<file path="config.mk">
export PLATFORM = ihp-sg13g2
export DESIGN_NAME = ttl_74259_sync_flat
export DESIGN_NICKNAME = d
export VERILOG_FILES = /design/src/rtl/ttl_74259_sync_if.sv /design/src/rtl/ttl_74259_sync.sv /design/src/flat_wrapper.sv
export SDC_FILE = /design/constraint.sdc
export NUM_CORES = 1
export LEC_CHECK = 0
export BUFFER_PORTS_ARGS = -buffer_cell sg13g2_buf_2
export CAP_MARGIN = 40
export CORE_AREA = 30 30 93 96
export CTS_CLUSTER_DIAMETER = 150
export DETAILED_ROUTE_END_ITERATION = 10
export DIE_AREA = 0 0 123 126
export PLACE_DENSITY = 0.5
export SLEW_MARGIN = 20
export SYNTH_ARGS = -nofsm -noshare
export SYNTH_HDL_FRONTEND = slang
export SYNTH_SLANG_ARGS = --single-unit --ignore-timing --ignore-initial --compat-mode --unroll-limit 50000
</file>
<file path="constraint.sdc">
create_clock -name clk_i -period 0.8 [get_ports clk_i]
set_input_delay 0.12 -clock clk_i [delete_from_list [all_inputs] [get_ports clk_i]]
set_output_delay 0.12 -clock clk_i [all_outputs]
set_load 0.02 [all_outputs]
</file>
<file path="src/rtl/ttl_74259_sync_if.sv">
// Bus bundle for the ttl_74259_sync addressable latch; the Auto/Count
// signals exist only when TTL_74259_AUTOINC_EN is defined.
interface ttl_74259_sync_if #(
  parameter int BLOCKS       = 2,
  parameter int WIDTH_OUT    = 4,
  parameter int WIDTH_SELECT = (WIDTH_OUT > 1) ? $clog2(WIDTH_OUT) : 1
);
  logic [BLOCKS-1:0]           enable_bar;
  logic [BLOCKS-1:0]           clear_bar;
  logic [WIDTH_SELECT-1:0]     select;
  logic [BLOCKS-1:0]           d;
  logic [BLOCKS*WIDTH_OUT-1:0] q;
`ifdef TTL_74259_AUTOINC_EN
  logic                        auto;
  logic [WIDTH_SELECT-1:0]     count;
`endif

  modport master (
    output enable_bar, clear_bar, select, d,
`ifdef TTL_74259_AUTOINC_EN
    output auto,
    input  count,
`endif
    input  q
  );

  modport slave (
    input  enable_bar, clear_bar, select, d,
`ifdef TTL_74259_AUTOINC_EN
    input  auto,
    output count,
`endif
    output q
  );
endinterface

</file>
<file path="src/rtl/ttl_74259_sync.sv">
// Clocked 74259-style dual addressable latch / demultiplexer with HOLD, LATCH,
// DEMUX and CLEAR modes per block. Optional address auto-increment: TTL_74259_AUTOINC_EN.
module ttl_74259_sync #(
  parameter int BLOCKS       = 2,
  parameter int WIDTH_OUT    = 4,
  parameter int WIDTH_SELECT = (WIDTH_OUT > 1) ? $clog2(WIDTH_OUT) : 1,
  parameter int DELAY_RISE   = 0,
  parameter int DELAY_FALL   = 0
) (
  input  logic                  clk_i,
  input  logic                  reset_i,
  ttl_74259_sync_if.slave       bus_if
);
  localparam int NQ = BLOCKS * WIDTH_OUT;

  logic [NQ-1:0]           q_q;
  logic [NQ-1:0]           q_d;
  logic [WIDTH_SELECT-1:0] sel_eff;

`ifdef TTL_74259_AUTOINC_EN
  logic [WIDTH_SELECT-1:0] count_q;
  logic [WIDTH_SELECT-1:0] count_d;
  logic                    step;

  // Any block with Enable_bar low is writing (LATCH or DEMUX), so the address advances.
  assign step    = bus_if.auto & ~(&bus_if.enable_bar);
  assign sel_eff = bus_if.auto ? count_q : bus_if.select;
  assign count_d = !step ? count_q :
                   (count_q == WIDTH_SELECT'(WIDTH_OUT - 1)) ? '0 : count_q + 1'b1;
  assign bus_if.count = count_q;
`else
  assign sel_eff = bus_if.select;
`endif

  // An out-of-range select matches no bit: LATCH writes nothing, DEMUX clears the block.
  always_comb begin
    q_d = q_q;
    for (int b = 0; b < BLOCKS; b++) begin
      for (int j = 0; j < WIDTH_OUT; j++) begin
        case ({bus_if.clear_bar[b], bus_if.enable_bar[b]})
          2'b10: if (sel_eff == WIDTH_SELECT'(j)) q_d[b*WIDTH_OUT + j] = bus_if.d[b];
          2'b00: q_d[b*WIDTH_OUT + j] = (sel_eff == WIDTH_SELECT'(j)) ? bus_if.d[b] : 1'b0;
          2'b01: q_d[b*WIDTH_OUT + j] = 1'b0;
          default: ;
        endcase
      end
    end
  end

  always_ff @(posedge clk_i) begin
    if (reset_i) begin
      q_q <= '0;
`ifdef TTL_74259_AUTOINC_EN
      count_q <= '0;
`endif
    end else begin
      q_q <= q_d;
`ifdef TTL_74259_AUTOINC_EN
      count_q <= count_d;
`endif
    end
  end

  assign #(DELAY_RISE, DELAY_FALL) bus_if.q = q_q;
endmodule

</file>
<file path="src/flat_wrapper.sv">
// flat-port wrapper written by rule: the top's interface ports become plain ports
module ttl_74259_sync_flat 
#(
  parameter int BLOCKS       = 2,
  parameter int WIDTH_OUT    = 4,
  parameter int WIDTH_SELECT = (WIDTH_OUT > 1) ? $clog2(WIDTH_OUT) : 1,
  parameter int DELAY_RISE   = 0,
  parameter int DELAY_FALL   = 0
)
  (clk_i, reset_i, bus_if_enable_bar, bus_if_clear_bar, bus_if_select, bus_if_d, bus_if_q);
  ttl_74259_sync_if #(.BLOCKS(BLOCKS), .WIDTH_OUT(WIDTH_OUT), .WIDTH_SELECT(WIDTH_SELECT)) bus_if_i ();
  input  logic clk_i;
  input  logic reset_i;
  input wire logic [$bits(bus_if_i.enable_bar)-1:0] bus_if_enable_bar;
  input wire logic [$bits(bus_if_i.clear_bar)-1:0] bus_if_clear_bar;
  input wire logic [$bits(bus_if_i.select)-1:0] bus_if_select;
  input wire logic [$bits(bus_if_i.d)-1:0] bus_if_d;
  output wire logic [$bits(bus_if_i.q)-1:0] bus_if_q;
  assign bus_if_i.enable_bar = bus_if_enable_bar;
  assign bus_if_i.clear_bar = bus_if_clear_bar;
  assign bus_if_i.select = bus_if_select;
  assign bus_if_i.d = bus_if_d;
  assign bus_if_q = bus_if_i.q;
  ttl_74259_sync #(.BLOCKS(BLOCKS), .WIDTH_OUT(WIDTH_OUT), .WIDTH_SELECT(WIDTH_SELECT), .DELAY_RISE(DELAY_RISE), .DELAY_FALL(DELAY_FALL)) u_core (.clk_i(clk_i), .reset_i(reset_i), .bus_if(bus_if_i));
endmodule
</file>
======== Word-level counts from Yosys, hierarchy flattened ========
Index checks and enable logic that the tools add are counted.
storage, ports and cells
  register bits after elaboration ......... 8
  latch bits .............................. 0
  memory bits (writable) .................. 0
  ROM bits ................................ 0
  input port bits ......................... 10
  output and inout port bits .............. 8
  memories kept ........................... 0
cells by class
  $add $sub $neg .......................... 0
  multiply operators ...................... 0
  div/mod/pow operators ................... 0
  magnitude comparators ................... 0
  eq/ne operators ......................... 15
  shift-type cells ........................ 0
  mux-type cells .......................... 24
  bitwise gates (word level) .............. 0
  reduce and logical (&&, ||, !) cells .... 13
operators with widths
  operator                                                         count
  1-bit case mux with 3 select lines                               8
  1-bit 2-to-1 mux                                                 16
  2-bit by 1-bit != test with 1-bit output, second input constant  8
  2-bit AND reduction                                              8
  2-bit == test, second input constant                             4
  2-bit by 1-bit == test with 1-bit output, second input constant  3
  2-bit zero test                                                  3
  3-bit nonzero test                                               2

======== Logic depth before layout (Yosys ltp) ========
Gate-level depths: netlist (run 1).
  depth in word-level cells ............... 3
  gate-level depth with buffers ........... 3
  mapped depth without buffers ............ 3

======== Worst setup path before layout (run 1) ========
OpenSTA, ideal clock, no wires.
  path kind ............................... input -> register
  from .................................... input bus_if_select[1]
  to ...................................... register u_core.q_q[1], in the netlist u_core.bus_if.q[1]
  arrival ................................. 424 ps
  setup slack ............................. 254 ps
  cell stages on the path ................. 3
  path buffers ............................ 0
  cells stage by stage .................... nand2b_1 > nor2_1 > mux2_1
on the way
  longest elaborated chain between the ends .. 3
RTL lines
  item                                                                                 RTL line                                    text
  from (decl)                                                                          flat_wrapper.sv:16                          input wire logic [$bits(bus_if_i.select)-1:0] bus_if_select;
  2-bit by 1-bit == test with 1-bit output *                                           ttl_74259_sync.sv:41, ttl_74259_sync.sv:42
  1-bit 2-to-1 mux / 2-bit by 1-bit != test with 1-bit output (equally long branches)  -
  1-bit case mux with 3 select lines / 2-bit AND reduction (equally long branches)     -
  to (signal assigned)                                                                 ttl_74259_sync.sv:57                        q_q <= q_d;
  to (decl)                                                                            ttl_74259_sync.sv:16                        logic [NQ-1:0] q_q;
Every way passes the cells marked *; elsewhere a longest branch is shown, timed or not.
A chain may end at the register's enable or synchronous reset.

======== Final worst setup path (run 1) ========
  from .................................... register u_core.q_q[1], in the netlist u_core.bus_if.q[1]
  to ...................................... output bus_if_q[1]
RTL lines
  item       RTL line            text
  to (decl)  flat_wrapper.sv:18  output wire logic [$bits(bus_if_i.q)-1:0] bus_if_q;
No word-level cell between the ends.

==> metrics.yaml, run 1 <==
drv_fanout: 0
hold_viol_final: 0
postCtsHoldBufs: 0
numCtsBuffers: 3
post_synth_and_or_nand_nor_area_fraction_pct: 29.6
hold_path.class: "input port to register"
clock_skew_ns: 0
synthMuxAreaShare_pct: 14.4
clk_latency_ns: 0.15
power_density_mw_per_mm2: 792
core_region_area_mm2: 0.00401
antenna_cells: 0
path_clk_slew_ns: 0.05
tightest_slew_ns: 0.172
relSlewSlack_pct: 93.2
start_kind: "register"
worst_setup_path_end_kind: "output pin"
gp_congestion: 0.514
first_pass_iters: 2
ant_nets: 0
post_synth_num_cell_types: 13
netlist_instances: 42
syn_area_um2: 755
postCtsSetupBuffers: 0
cts_buffer_depth: 2
irDropWorstVdd_mv: 2.20
fp.dieW_um: 123
clock_sinks: 8
grt_max_degree: 7
htree_levels: 1
busiest_layer: "Metal2"
io_buffers: 17
required_ns: 0.68
synth_xor_xnor_area_share_pct: 0
r2r_cells: 2
grt_use_total_pct: 1.52
rows: 17
drive_above_1_share_pct: 34.8
post_drt_wl_per_cell_um: 24.4
path_buf_inv: 1
max_cap_viol_count: 0
vias: 343
ys_seq_area_share_pct: 51.9
drv_slew: 0
cts_root_buffer: "buf_2"
largest_register_ffs: 8
cp_num_cells: 1
grt_overflow: 0
cp_max_fo: 2
gr-usage-metal3_pct: 2.75
timing.fmax_mhz: 1770
tap-cell-count: 0
dieHeight_um: 126
antenna_found_initial: 0
drt_iter0_markers: 4
first_global_vias: 382
synth_comb_area_leader: "simple AND/OR/NAND/NOR gates"
period_share_pct: 70.7
setup_viol: 0
synth_compound_area_share_pct: 2.40
fin_crit_ns: 0.566
slowest_stage: "dfrbpq_1"
avgSynthCellArea_um2: 18.0
worst_hold_slack_ns: 0.205
initial_utilization_pct: 18.8
drt-vias-per-instance: 4.97
drc: 0
synth_seq_cells: 8
dp_hpwl_um: 1500
metal2_usage_pct: 3.41
grt_pass1_wl_um: 2400
areaGrowthSynthToFinish_pct: 30.8
ys_warn_count: 2
fp.dieArea_mm2: 0.0155
critPathMaxStageDelay_ns: 0.19
whs_path_depth: 4
nNetsFinal: 81
wl_um: 1680
total_leakage_power_nw: 191
n_fill_cell: 292
path_class: "register to output pin"
crit_arrival_ns: 0.45
cts-resized-gates: 0
io_pins: 18
crit_family: "flip-flops"
outcome: "complete, no violations"
cp_cell_sequence: "buf_2"
fin_setup_tns_ns: 0
cts_tree: "built"
use_metal4_pct: 0
grt_setup_unrepaired: "no"
path summary, 6_finish.rpt:
path                                     endpoint                            start  slack [ns]
setup / recovery                      bus_if_q[1]  u_core.bus_if.q[1]$_SDFFE_PP0P_        0.23
hold / removal    u_core.bus_if.q[0]$_SDFFE_PP0P_             bus_if_enable_bar[0]        0.21
setup reg to reg  u_core.bus_if.q[7]$_SDFFE_PP0P_  u_core.bus_if.q[7]$_SDFFE_PP0P_        0.32
hold reg to reg   u_core.bus_if.q[0]$_SDFFE_PP0P_  u_core.bus_if.q[0]$_SDFFE_PP0P_        0.30
power breakdown:
part           switching (mW)  internal [mW]  total, mW
sequential            0.00244          0.550      0.553
combinational          0.0378         0.0342     0.0720
clock                  0.0823         0.0741      0.157
metrics by stage:
| step | std cells | setup WS [ns] | total power [mW] | util, % | area (µm²) |
|---|---|---|---|---|---|
| after global placement | 66 | 0.111 | 0.633 | 23.9 | 960 |
| final | 69 | 0.234 | 0.781 | 24.6 | 987 |
| after detailed placement | 66 | 0.108 | 0.633 | 23.9 | 960 |
| after CTS | 69 | 0.217 | 0.789 | 24.6 | 987 |
| after global routing | 69 | 0.192 | 0.811 | 24.6 | 987 |
| after floorplan | 49 | 0.254 | 0.598 | - | 806 |
cells in the mapped netlist, drive strengths merged:
cell	count	area, µm²
and2	6	54.4
nor3	4	50.8
nand2b	1	9.07
nor2b	4	43.5
tiehi	1	7.26
dfrbpq	8	392
nor2	4	29.0
o21ai	2	18.1
inv	1	5.44
mux2	6	109
nand2	5	36.3
final cells by class:
| type | instances | area (µm²) | share of cell area, % |
|---|---|---|---|
| flip-flops and latches | 8 | 392 | 39.7 |
| clock buffers | 3 | 27.2 | 2.76 |
| inverters | 1 | 5.44 | 0.551 |
| multi-input cells | 32 | 350 | 35.5 |
| tie cells | 8 | 58.1 | 5.88 |
| repair buffers | 17 | 154 | 15.6 |
worst min-delay path: stages:
cell	delay (ns)
buf_2	0.07
nor3_1	0.05
nand2_1	0.04
o21ai_1	0.04
routing by layer:
layer   vias up  part of all wire [%]  routed length [µm]
Metal5        -                     0                   0
Metal4        0                     0                   0
Metal3        0                    51                 861
Metal2      152                    49                 823
Metal1      191                     -                   -
kinds of logic (layout without fill, tap and decap cells):
kind of cell,after synthesis,in the layout
simple gates,24,24
flops,8,8
mux,6,6
compound gates,2,2
other cells,1,8
buf+inv,1,21
cell usage in the layout, fill, tap and decap left out:
| cell type | instances |
|---|---|
| nor3_2 | 2 |
| buf_2 | 20 |
| nor2b_2 | 2 |
| inv_1 | 1 |
| dfrbpq_1 | 8 |
| nand2_1 | 5 |
| and2_1 | 6 |
| nor3_1 | 2 |
| nand2b_1 | 1 |
| o21ai_1 | 2 |
| nor2b_1 | 2 |
| nor2_1 | 4 |
| tiehi | 8 |
| mux2_1 | 6 |
(Power assumes the default switching activity.)
==> run 2, diff against run 1 <==
ABC_AREA = 1   (was default)
PLACE_DENSITY = 0.52   (was 0.5)
==> metrics.yaml, run 2 <==
outcome: "complete, no violations"
clock_sinks: 8
path_clk_slew_ns: 0.05
ys_seq_area_share_pct: 47.0
post_synth_num_cell_types: 12
ys_warn_count: 2
drc: 0
ant_nets: 0
timing.fmax_mhz: 1710
largest_register_ffs: 8
fin_setup_tns_ns: 0
cts_root_buffer: "buf_2"
hold_path.class: "input port to register"
htree_levels: 1
tightest_slew_ns: 0.104
drv_slew: 0
numCtsBuffers: 3
io_buffers: 17
synth.area.top_cells: "dfrbpq_1, nand2_1, nand3_1"
required_ns: 0.68
gp_congestion: 0.498
drive_above_1_share_pct: 33.7
cts_tree: "built"
cts_buffer_depth: 2
cts-resized-gates: 0
grt_overflow: 0
path_class: "register to output pin"
grt_setup_unrepaired: "no"
final_cell_mix: "nand2_1, buf_2, dfrbpq_1, tiehi"
relSlewSlack_pct: 95.8
layout_commonest_cell: "nand2_1"
antenna_found_initial: 0
vias: 401
period_share_pct: 73.1
wl_um: 1790
place_area_mm2: 0.00104
io_pins: 18
dp_hpwl_um: 1540
irDropWorstVdd_mv: 8.08
dieHeight_um: 126
slowest_stage: "dfrbpq_1"
fp.dieW_um: 123
postCtsHoldBufs: 0
cp_cell_sequence: "buf_2"
r2r_end: "u_core.bus_if.q[2]$_SDFFE_PP0P_"
max_cap_viol_count: 0
grt_pass1_wl_um: 2850
cp_max_fo: 2
path_buf_inv: 1
whs_path_depth: 4
total_leakage_power_nw: 184
crit_family: "flip-flops"
avgSynthCellArea_um2: 13.5
drv_fanout: 0
worst_setup_path_end_kind: "output pin"
fin_crit_ns: 0.585
synth.largest_area_cell: "dfrbpq_1"
syn_area_um2: 835
first_pass_iters: 3
rows: 17
setup_viol: 0
grt_use_total_pct: 1.77
tap-cell-count: 0
r2r-start: "u_core.bus_if.q[2]$_SDFFE_PP0P_"
nNetsFinal: 101
core_region_area_mm2: 0.00401
netlist_instances: 62
drt_iter0_markers: 10
hold_viol_final: 0
clock_skew_ns: 0
crit_arrival_ns: 0.46
regToRegSetupSlack_ns: 0.32
hp-start: "bus_if_enable_bar[1]"
postCtsSetupBuffers: 0
initial_utilization_pct: 20.8
netlist_top_cells_count: "nand2_1, dfrbpq_1, nand3_1, nor2_1"
grt_max_degree: 9
synthMostInstantiatedCell: "nand2_1"
power_density_mw_per_mm2: 768
synth_seq_cells: 8
areaGrowthSynthToFinish_pct: 27.8
finalInstanceArea_mm2: 0.00107
antenna_cells: 0
hold_end: "u_core.bus_if.q[7]$_SDFFE_PP0P_"
fp.dieArea_mm2: 0.0155
post_drt_wl_per_cell_um: 20.1
yosysTopAreaCellShare_pct: 47.0
drt-vias-per-instance: 4.51
first_global_vias: 463
start_kind: "register"
clk_latency_ns: 0.15
ys.flop_type: "dfrbpq_1"
critPathMaxStageDelay_ns: 0.20
r2r_cells: 3
==> run 2: cell count changes after synthesis, sizes merged, moves of 4 or more <==
cell   change
nor3       -4
and2       -6
nand2     +18
nor2       +5
inv        +6
nand3      +6
mux2       -6
==> run 2: layer usage <==
layer	wire (µm)	GRT usage, %
Metal2	1020	4.45
Metal3	765	2.84
Metal4	8	0
Metal5	0	0
==> run 2: through the flow <==
| step | utilization (%) | std cells | worst slack, ns | power [mW] | hold WS [ns] |
|---|---|---|---|---|---|
| after detailed placement | 25.9 | 86 | 0.167 | 0.667 | 0.301 |
| after global placement | 25.9 | 86 | 0.172 | 0.667 | 0.302 |
| after CTS | 26.6 | 89 | 0.206 | 0.828 | 0.165 |
| after global routing | 26.6 | 89 | 0.187 | 0.852 | 0.184 |
| after floorplan | - | 69 | 0.281 | 0.624 | 0.248 |
| final | 26.6 | 89 | 0.215 | 0.819 | 0.173 |
==> run 2: worst reg2reg max path, stage delays in order (launching register included) <==
cell      delay, ns
dfrbpq_1       0.19
nand2_1        0.05
nand2_1        0.04
nor2b_2        0.09
==> run 2: logic make-up (layout without fill, tap and decap cells) <==
kind of cell,after synthesis,in the layout,synth area share [%]
flip-flops,8,8,47.0
buffers and inverters,7,27,5.65
other,1,8,0.870
AND/OR/NAND/NOR,42,42,41.7
AO/OA/AOI/OAI,4,4,4.77
==> run 2: cell type report <==
type / instances / area (µm²)
fill: 301 / 2940
sequential: 8 / 392
multi-input combinational: 46 / 388
timing repair buffer: 17 / 154
tie: 8 / 58.1
inverter: 7 / 47.2
clock buffer: 3 / 27.2
==> run 2: where the power goes <==
part | internal, mW | switching [mW]
Sequential | 0.556 | 0.00393
Combinational | 0.0407 | 0.0568
Clock | 0.0742 | 0.0870
Total | 0.671 | 0.148
==> run 2: worst max path at each step <==
stage,from,to,slack (ns),cells after the start
final,u_core.bus_if.q[7]$_SDFFE_PP0P_,bus_if_q[7],0.22,1
after global routing,u_core.bus_if.q[7]$_SDFFE_PP0P_,bus_if_q[7],0.19,1
after CTS,u_core.bus_if.q[7]$_SDFFE_PP0P_,bus_if_q[7],0.21,1
after detailed placement,bus_if_select[1],u_core.bus_if.q[6]$_SDFFE_PP0P_,0.17,6
after global placement,bus_if_select[1],u_core.bus_if.q[3]$_SDFFE_PP0P_,0.17,6
after floorplan,u_core.bus_if.q[1]$_SDFFE_PP0P_,u_core.bus_if.q[1]$_SDFFE_PP0P_,0.28,3
